--- config.mk ---
export PLATFORM = asap7
export DESIGN_NAME = fp_align_add
export DESIGN_NICKNAME = d
export VERILOG_FILES = /design/src/rtl/fp_align_add.sv
export SDC_FILE = /design/constraint.sdc
export NUM_CORES = 1
export LEC_CHECK = 0
export BUFFER_PORTS_ARGS = -buffer_cell BUFx4_ASAP7_75t_R
export CAP_MARGIN = 15
export CORE_MARGIN = 3
export CORE_UTILIZATION = 50
export CORNER = BC
export DETAILED_ROUTE_END_ITERATION = 6
export GPL_TIMING_DRIVEN = 0
export PLACE_DENSITY = 0.68
export SKIP_CTS_REPAIR_TIMING = 1
export SLEW_MARGIN = 40
export SYNTH_ARGS = -nofsm -noshare
export SYNTH_HDL_FRONTEND = slang
export SYNTH_SLANG_ARGS = --single-unit
export TNS_END_PERCENT = 5
--- constraint.sdc ---
# times in ps, capacitances in fF
create_clock -name clk -period 1391 [get_ports clk]
set_clock_uncertainty 20 [all_clocks]
set_input_delay 278.2 -clock clk [delete_from_list [all_inputs] [get_ports clk]]
set_output_delay 278.2 -clock clk [all_outputs]
set_load 10 [all_outputs]
--- src/rtl/fp_align_add.sv ---
// fp_align_add: front end of the single-precision adder.
//   Masks sign/exponent/mantissa (hidden bit restored), aligns the smaller
//   operand to the larger exponent capturing guard/round/sticky, then does a
//   signed-magnitude 24-bit add/subtract. All outputs registered, latency 1.
// Ports:
//   clk, rst            clock (rising edge), async active-high reset
//   in_valid, a, b      operand strobe and IEEE-754 single operands
//   out_valid           registered result strobe
//   sign_*/exponent_*   masked fields of each operand
//   aligned_mantissa_*  24-bit mantissas after alignment
//   exponent_out        common (larger) exponent, ties pick a
//   aligned_result      low 24 bits of the sum/difference, carry_out = bit 24
//   aligned_sign        sign of the larger aligned mantissa, ties pick a
//   guard/round/sticky  bits shifted out of the smaller operand
// Optional: define FPA_ZERO_FLAG_EN to add result_zero ({carry,result} == 0).
module fp_align_add (
    input  logic        clk,
    input  logic        rst,
    input  logic        in_valid,
    input  logic [31:0] a,
    input  logic [31:0] b,
    output logic        out_valid,
    output logic        sign_a,
    output logic        sign_b,
    output logic [7:0]  exponent_a,
    output logic [7:0]  exponent_b,
    output logic [23:0] aligned_mantissa_a,
    output logic [23:0] aligned_mantissa_b,
    output logic [7:0]  exponent_out,
    output logic [23:0] aligned_result,
    output logic        carry_out,
    output logic        aligned_sign,
    output logic        guard_bit,
    output logic        round_bit,
    output logic        sticky_bit
`ifdef FPA_ZERO_FLAG_EN
    ,
    output logic        result_zero
`endif
);

    logic        sA, sB;
    logic [7:0]  eA, eB;
    logic [23:0] mA, mB;

    assign sA = a[31];
    assign sB = b[31];
    assign eA = a[30:23];
    assign eB = b[30:23];
    assign mA = {|eA, a[22:0]};
    assign mB = {|eB, b[22:0]};

    // a is the reference operand on equal exponents, so b never shifts then.
    logic        aBig;
    logic [7:0]  expDiff;
    logic [23:0] mSmall;

    assign aBig    = (eA >= eB);
    assign expDiff = aBig ? (eA - eB) : (eB - eA);
    assign mSmall  = aBig ? mB : mA;

    // Any shift of 26 or more parks the whole mantissa below the round bit,
    // so clamping there keeps the sticky OR exact with a 50-bit window.
    logic [4:0]  shAmt;
    logic [49:0] shifted;
    logic [23:0] alnSmall, alnA, alnB;
    logic        gBit, rBit, sBit;

    assign shAmt    = (expDiff > 8'd26) ? 5'd26 : expDiff[4:0];
    assign shifted  = {mSmall, 26'b0} >> shAmt;
    assign alnSmall = shifted[49:26];
    assign gBit     = shifted[25];
    assign rBit     = shifted[24];
    assign sBit     = |shifted[23:0];
    assign alnA     = aBig ? mA : alnSmall;
    assign alnB     = aBig ? alnSmall : mB;

    // Signed-magnitude ALU; magnitude compare picks operand order and sign.
    logic        bBigger;
    logic [24:0] sum;
    logic        resSign;

    assign bBigger = (alnB > alnA);
    assign resSign = bBigger ? sB : sA;

    always_comb begin
        sum = '0;
        if (sA == sB)
            sum = {1'b0, alnA} + {1'b0, alnB};
        else if (bBigger)
            sum = {1'b0, alnB - alnA};
        else
            sum = {1'b0, alnA - alnB};
    end

    always_ff @(posedge clk or posedge rst) begin
        if (rst) begin
            out_valid          <= 1'b0;
            sign_a             <= 1'b0;
            sign_b             <= 1'b0;
            exponent_a         <= '0;
            exponent_b         <= '0;
            aligned_mantissa_a <= '0;
            aligned_mantissa_b <= '0;
            exponent_out       <= '0;
            aligned_result     <= '0;
            carry_out          <= 1'b0;
            aligned_sign       <= 1'b0;
            guard_bit          <= 1'b0;
            round_bit          <= 1'b0;
            sticky_bit         <= 1'b0;
`ifdef FPA_ZERO_FLAG_EN
            result_zero        <= 1'b0;
`endif
        end else begin
            out_valid <= in_valid;
            if (in_valid) begin
                sign_a             <= sA;
                sign_b             <= sB;
                exponent_a         <= eA;
                exponent_b         <= eB;
                aligned_mantissa_a <= alnA;
                aligned_mantissa_b <= alnB;
                exponent_out       <= aBig ? eA : eB;
                aligned_result     <= sum[23:0];
                carry_out          <= sum[24];
                aligned_sign       <= resSign;
                guard_bit          <= gBit;
                round_bit          <= rBit;
                sticky_bit         <= sBit;
`ifdef FPA_ZERO_FLAG_EN
                result_zero        <= (sum == 25'd0);
`endif
            end
        end
    end

endmodule

After elaboration in Yosys (flattened, before gate mapping)
Cells that the tools add are included.

$add $sub $neg: 5. $lt $le $gt $ge: 3. Equal/unequal tests: 1. Shift-type cells: 1. Muxes and demuxes: 9. Reductions and logical operators: 3.

Operator list (number): $mux W24 (4); $shr A50 B5 Y50 (1); $sub A24 B24 Y24 (2); $add A24 B24 Y25 (1); $mux W25 (1); $gt A24 B24 Y1 (1); $reduce_or A24 Y1 (1); $mux W8 (2); $reduce_or A8 Y1 (2); $sub A8 B8 Y8 (2); $ge A8 B8 Y1 (1); $gt A8 B5 Y1 const B (1); $mux W5 (1); $eq A1 B1 Y1 (1); $mux W1 (1).

Register bits: 104. Output and inout bits: 104. Word-level logic and storage cells: 36.

Logic depth before layout (Yosys ltp)
Gate-level depths: netlist (run 1).

Depth in word-level cells: 9. Gate-level depth with buffers: 33.

Worst setup path before layout (run 1)
OpenSTA, ideal clock, no wires.

Path kind: input to register. Start point: in b[24]. End point: reg aligned_result[21]. Library setup time: 14.9 ps. Arrival time: 913.6 ps. Required time: 1356.1 ps. Setup slack: 442.5 ps. Cell stages on the path: 31. Buffers on the path: 4. Cells stage by stage: BUFx3 INVx1 FAx1 INVx1 MAJx2 AO21x1 AOI211x1 AO21x2 AO211x2 AO32x1 BUFx6f BUFx12f OR3x1 AO33x2 AO211x2 OR3x1 AOI221x1 BUFx2 INVx1 FAx1 INVx1 FAx1 MAJx2 AOI221x1 OA21x2 OA31x2 AO31x2 AO21x1 NAND2x1 OA21x2 AND4x1.

Cells in the longest elaborated chain, start to end: 9. Elaborated cells between the ends (all ways): 17. Classes of those cells: 5 x add/sub; 3 x order compare; 1 x shift; 7 x mux; 1 x reduce/logical.

Ends and longest elaborated chain: start: declaration (line 21) `input logic [31:0] b,`; $sub A8 B8 Y8 / $ge A8 B8 Y1 (equally long branches) (line 59, 58); $mux W8 (line 59) `assign expDiff = aBig ? (eA - eB) : (eB - eA);`; $gt A8 B5 Y1 (line 69) `assign shAmt = (expDiff > 8'd26) ? 5'd26 : expDiff[4:0];`; $mux W5 (line 69); $shr A50 B5 Y50 (line 70) `assign shifted = {mSmall, 26'b0} >> shAmt;`; $mux W24 (*) (line 76) `assign alnB = aBig ? alnSmall : mB;`; named net alnB[1] (line 66) `logic [23:0] alnSmall, alnA, alnB;`; $sub A24 B24 Y24, or another cell as far along (line 93) `sum = {1'b0, alnA - alnB};`; $mux W24 (line 90) `else if (bBigger)`; $mux W25 (*) (line 88) `if (sA == sB)`; end signal: assignment (line 125) `aligned_result <= sum[23:0];`; end: declaration (line 30) `output logic [23:0] aligned_result,`.

The timed path passes the listed nets; every way through them passes the cells marked *. A chain may end at the register's enable or synchronous reset.

Worst setup path after layout (run 1)
Start point: in a[23]. End point: reg aligned_result[21].

Cells in the longest elaborated chain, start to end: 9. Elaborated cells between the ends (all ways): 17. Classes of those cells: 5 x add/sub; 3 x order compare; 1 x shift; 7 x mux; 1 x reduce/logical.

Ends and longest elaborated chain: start: declaration (line 20) `input logic [31:0] a,`; $sub A8 B8 Y8 / $ge A8 B8 Y1 (equally long branches) (line 59, 58); $mux W8 (line 59); $gt A8 B5 Y1 (line 69); $mux W5 (line 69); $shr A50 B5 Y50 (line 70); $mux W24, on equally long branches (line 75, 76); $sub A24 B24 Y24, or another cell as far along (line 93); $mux W24 (line 90); $mux W25 (*) (line 88).

Mark *: on every way between the ends. The rest lies on a longest branch, timed or not.

==> flow_summary.json, run 1 <==
{
  "rsz0062_at_grt": "false",
  "critPathTopFamily": "buffers and inverters",
  "syn_avg_cell_area_um2": 0.118,
  "crit_slowest_cell": "AOI211x1",
  "core_um2": 406,
  "slowest_delay_ps": 38,
  "cts.sinks": 104,
  "dieWidth_um": 26.4,
  "yosysSeqAreaShare": 0.190,
  "critPathMaxFanout": 10,
  "crit_top_cell": "BUFx2",
  "gr-total-overflow": 0,
  "drv_cap": 0,
  "clk_pin_slew_worst_paths_ps": 24,
  "syn2layout_area_growth_pct": 14.0,
  "power_w": 0.000821,
  "core.rowCount": 74,
  "fmax_mhz": 977,
  "dp_hpwl_mm": 5.94,
  "netlist_area_um2": 208,
  "ant_nets": 0,
  "drt-initial-drc-count": 425,
  "nets": 2119,
  "cellPowerDensity_nw_per_um2": 3470,
  "clock_latency_ps": 56,
  "slew_headroom": 0.743,
  "ys_ff_latch": 104,
  "cts_max_path_buffers": 2,
  "ys_dominant_reg_cell": "DFFASRHQNx1",
  "synth_cell_type_count": 57,
  "portBuffers": 163,
  "syn_inst": 1766,
  "tightestPinTransition_ps": 82.4,
  "path_class": "in -> reg",
  "hold_class": "reg -> reg",
  "htreeDepth": 3,
  "slew_viol_final": 0,
  "fillers": 2430,
  "die_y_um": 26.4,
  "grt_pass1_vias": 16217,
  "crit_buf_inv": 14,
  "detail_route.first_pass.iterations": 4,
  "grtUsageTotal": 0.115,
  "root_buffer": "BUFx4",
  "yosysTopAreaCellShare": 0.190,
  "leakage_nw": 144,
  "drc_errors": 0,
  "wl_m3_mm": 3.43,
  "synth_top_area_cell": "DFFASRHQNx1",
  "drive_above_1_share": 0.401,
  "grt_max_degree": 37,
  "cp_data_arrival_time_ps": 1046,
  "diodes": 0,
  "cts_tree": "done",
  "ys_warn_count": 1,
  "hold_viol": 0,
  "wl_m4_um": 886,
  "grt_pass1_wl_mm": 9.97,
  "dieArea_um2": 696,
  "ys_top_cells_by_area": "DFFASRHQNx1 (19%), AO21x1 (6.8%), AND2x2 (6.6%)",
  "vias": 18861,
  "worst_setup_path_start_kind": "input pin",
  "gp_congestion": 0.649,
  "vdd_ir_drop_max_uv": 1510,
  "wl_per_cell_um": 3.18,
  "setup_viol_count_final": 0,
  "wirelength_mm": 7.00,
  "cp.required_ps": 1413,
  "min_period_over_period": 0.736,
  "wl_m2_mm": 2.31,
  "start_util": 0.512,
  "setup_tns_ps": 0,
  "end_kind": "flop",
  "status": "completed",
  "io_pins": 171,
  "via_per_inst": 8.58,
  "cts_buffers": 9,
  "synthArstFlopShare": 1.00,
  "min_period_ps": 1024
}
-- through the flow --
stage	cells	utilization	hold slack [ps]	worst slack (ps)	cell area [µm²]
finish	2199	0.583	19.2	367	237
global route	2199	0.583	19.9	360	237
CTS	2199	0.583	19.1	391	237
detailed placement	2183	0.577	18.7	330	234
global placement	2180	0.574	18.6	332	233
floorplan	1869	-	17.4	442	212
-- layer usage --
layer,up-vias,part of all wire,track usage
M7,-,0.0021,0.00128
M1,6753,-,-
M6,4,0.00043,0
M2,10325,0.33,0.243
M4,220,0.13,0.0345
M5,10,0.050,0.0388
M3,1549,0.49,0.240
-- where the power goes --
group	switching [W]	leakage, nW	internal [W]
clock	0.0000473	1.35	0.0000207
sequential	0.0000132	12.2	0.000122
combinational	0.000366	130	0.000252
total	0.000426	144	0.000395
-- path summary, 6_finish.rpt --
kind                                       startpoint                      to  slack, ps  depth (start not counted)
min in group asynchronous                         rst  aligned_mantissa_b[16]        207                          2
worst min register to register  aligned_mantissa_a[0]   aligned_mantissa_a[0]         19                          1
worst max-delay path                            a[23]      aligned_result[21]        367                         31
max in group asynchronous                         rst  aligned_mantissa_b[10]       1064                          4
worst min-delay path            aligned_mantissa_a[0]   aligned_mantissa_a[0]         19                          1
worst max register to register     aligned_result[23]      aligned_result[23]       1276                          2
-- Yosys cell counts (21+ instances only) --
master	instances
NOR2x1	65
OR2x2	53
BUFx2	70
AO221x1	25
OR4x1	21
AND4x1	25
OA211x2	48
INVx1	169
AO32x1	29
OAI21x1	45
NAND2x1	151
AO21x1	162
MAJx2	43
AND2x2	157
OA21x2	119
OR3x1	69
AND3x1	86
AOI21x1	58
DFFASRHQNx1	104
XNOR2x2	34
AOI22x1	23
-- kinds of logic after synthesis --
family                     synth area share
and+or+nand+nor                       0.297
AOI/OAI and AO/OA                     0.364
buffers and inverters                0.0758
DFF                                   0.190
xor gates and xnor gates             0.0399
adders and majority gates            0.0331
other                              0.000211
-- sequential cells by signal, summed over array words and instances (netlist names) --
signal / cells
aligned_mantissa_a: 24
aligned_mantissa_b: 24
aligned_result: 24
aligned_sign: 1
carry_out: 1
exponent_a: 8
exponent_b: 8
exponent_out: 8
guard_bit: 1
out_valid: 1
round_bit: 1
sign_a: 1
sign_b: 1
sticky_bit: 1
-- worst reg2reg max path, stage delays in order, from the launching register on --
cell and delay [ps]:
DFFASRHQNx1 47, AO32x1 28, NOR3x1 10
-- cell usage in the layout, fill, tap and decap left out, types with 48 or more instances in the layout --
| master | instances |
|---|---|
| OA21x2 | 119 |
| NAND2x1 | 151 |
| DFFASRHQNx1 | 104 |
| BUFx2 | 70 |
| AND3x1 | 86 |
| OR3x1 | 69 |
| BUFx4 | 172 |
| AND2x2 | 157 |
| AOI21x1 | 58 |
| OA211x2 | 48 |
| TIEHIx1 | 104 |
| NOR2x1 | 65 |
| OR2x2 | 53 |
| AO21x1 | 162 |
| INVx1 | 168 |
-- cell type report --
type / instances / area (µm²) / area share
multi-input combinational: 1391 / 152 / 0.644
clock inverter: 7 / 1.60 / 0.00678
buffer: 98 / 8.16 / 0.0345
tap: 148 / 4.32 / 0.0182
tie: 104 / 4.55 / 0.0192
inverter: 172 / 7.60 / 0.0321
sequential: 104 / 39.4 / 0.167
clock buffer: 9 / 0.919 / 0.00388
timing repair buffer: 166 / 17.6 / 0.0744
(Power assumes the default switching activity.)
==> run 2: changes to the inputs <==
- ABC_AREA: default -> 1
- PLACE_DENSITY: 0.68 -> 0.71
- clock period: 1391 -> 930 ps (I/O delays scaled with it)
==> run 2 against run 1 <==
Net effect: flip-flop and latch count unchanged; largest power group unchanged; largest cell class unchanged; highest routed layer is now M6; combinational power up 88%; die area up 5.2%; total power up 79%.
==> flow_summary.json, run 2 <==
{
  "hold_ws_ps": 19.2,
  "synthArstFlopShare": 1.00,
  "worst_setup_path_start_kind": "input pin",
  "clk_pin_slew_worst_paths_ps": 26,
  "setup_viol_count_final": 0,
  "fin_cells": 2470,
  "gp_congestion": 0.640,
  "tightestPinTransition_ps": 87.9,
  "crit_buf_inv": 11,
  "path_class": "in -> reg",
  "critPathMaxFanout": 10,
  "slew_viol_final": 0,
  "drc_errors": 0,
  "io_pins": 171,
  "synth_common_cells": "INVx1 (328), NOR2x1 (317), AOI21x1 (270)",
  "fillers": 2461,
  "drt-initial-drc-count": 310,
  "via_per_inst": 7.50,
  "htreeDepth": 3,
  "grt_pass1_wl_mm": 9.71,
  "nets": 2384,
  "cp.required_ps": 950,
  "cts_buffers": 9,
  "dp_hpwl_mm": 5.70,
  "gr-total-overflow": 0,
  "wl_per_cell_um": 2.64,
  "core.rowCount": 77,
  "ys_ff_latch": 104,
  "leakage_nw": 138,
  "cts_max_path_buffers": 2,
  "diodes": 0,
  "clock_latency_ps": 54,
  "fmax_mhz": 1130,
  "rsz0062_at_grt": "false",
  "root_buffer": "BUFx4",
  "p_int_w": 0.000639,
  "detail_route.first_pass.iterations": 4,
  "netlist_area_um2": 222,
  "status": "completed",
  "synthMostInstantiatedCell": "INVx1",
  "ys_warn_count": 1,
  "cts_tree": "done",
  "ys_top_cells_by_area": "DFFASRHQNx1 (18%), AOI21x1 (14%), NOR2x1 (13%)",
  "syn_inst": 2034,
  "crit_top_cell": "AOI21x1",
  "slew_headroom": 0.725,
  "syn2layout_area_growth_pct": 12.9,
  "cts.sinks": 104,
  "syn_avg_cell_area_um2": 0.109,
  "ant_nets": 0,
  "crit_slowest_cell": "FAx1",
  "fin_util": 0.573,
  "critPathTopFamily": "compound AO/OA/AOI/OAI gates",
  "core_um2": 437,
  "yosysTopAreaCellShare": 0.178,
  "drive_above_1_share": 0.228,
  "final_common_cell": "INVx1",
  "min_period_over_period": 0.951,
  "portBuffers": 160,
  "dp.cells": 2454,
  "synth_top_area_cell": "DFFASRHQNx1",
  "min_period_ps": 884,
  "clkPwrFrac": 0.065,
  "switching_share": 0.565,
  "start_util": 0.508,
  "slowest_delay_ps": 40,
  "cp_data_arrival_time_ps": 905,
  "synth_cell_type_count": 45,
  "wirelength_mm": 6.53,
  "pwr-share-comb": 0.792,
  "power.net_switching_w": 0.000829,
  "power_w": 0.00147,
  "vias": 18526,
  "dieArea_um2": 732,
  "dieWidth_um": 27.1,
  "yosysSeqAreaShare": 0.178,
  "hold_viol": 0,
  "drv_cap": 0,
  "reg_top3": "aligned_mantissa_a (24), aligned_mantissa_b (24), aligned_result (24)",
  "hold_class": "reg -> reg",
  "p_seq_frac": 0.142,
  "die_y_um": 27.1,
  "ys_dominant_reg_cell": "DFFASRHQNx1",
  "grt_pass1_vias": 16920,
  "final_cell_mix": "INVx1 (327), NOR2x1 (317), AOI21x1 (270), OAI21x1 (222), AO21x1 (191)",
  "end_kind": "flop",
  "vdd_ir_drop_max_uv": 2550,
  "setup_tns_ps": 0,
  "grt_max_degree": 33,
  "cellPowerDensity_nw_per_um2": 5870,
  "grtUsageTotal": 0.106
}
run 2: layout make-up:
type                            instances  area [µm²]  share of cell area
Sequential cell                       104        39.4               0.158
Clock inverter                          6        1.25             0.00501
Buffer                                 88        7.36              0.0294
Timing Repair Buffer                  163        17.3              0.0691
Multi-Input combinational cell       1505         160               0.639
Inverter                              336        14.9              0.0595
Clock buffer                           10       0.991             0.00396
Tap cell                              154        4.49              0.0179
Tie cell                              104        4.55              0.0182
run 2: per-stage QoR:
stage	instance area, µm²	setup slack [ps]
6_report	250	45.8
5_1_grt	250	23.3
4_1_cts	250	59.6
3_5_place_dp	248	1.42
3_3_place_gp	247	10.8
2_1_floorplan	226	108
run 2: path summary, 6_finish.rpt:
| path | start | end | slack [ps] | cells after the start |
|---|---|---|---|---|
| worst max-delay path | a[23] | aligned_result[23] | 46 | 36 |
| worst min-delay path | sticky_bit | sticky_bit | 19 | 1 |
| worst max register to register | aligned_result[23] | aligned_result[23] | 815 | 3 |
| worst min register to register | sticky_bit | sticky_bit | 19 | 1 |
| max in group asynchronous | rst | aligned_mantissa_a[3] | 680 | 4 |
| min in group asynchronous | rst | sign_a | 121 | 2 |
run 2: metal layers:
| layer | global-route usage | vias up | routed length (µm) |
|---|---|---|---|
| M7 | 0 | - | 0 |
| M6 | 0 | 0 | 2 |
| M5 | 0.0321 | 6 | 317 |
| M4 | 0.0254 | 188 | 707 |
| M3 | 0.227 | 1199 | 3350 |
| M2 | 0.224 | 10144 | 2160 |
| M1 | - | 6989 | - |
run 2: cells by family after synthesis:
family,Yosys count,synth area share
compound gates,746,0.372
simple gates,655,0.274
buf+inv,424,0.100
flops,104,0.178
xor+xnor,96,0.0695
fa+ha+maj,8,0.00671
other cells,1,0.000197
run 2: power groups by stage:
stage / clock network [W] / logic [W] / registers [W]
after floorplan: 0 / 0.000974 / 0.000211
after global placement: 0 / 0.00115 / 0.000215
after detailed placement: 0 / 0.00116 / 0.000214
after CTS: 0.0000966 / 0.00116 / 0.000209
after global routing: 0.000101 / 0.00121 / 0.000211
final: 0.0000959 / 0.00116 / 0.000209
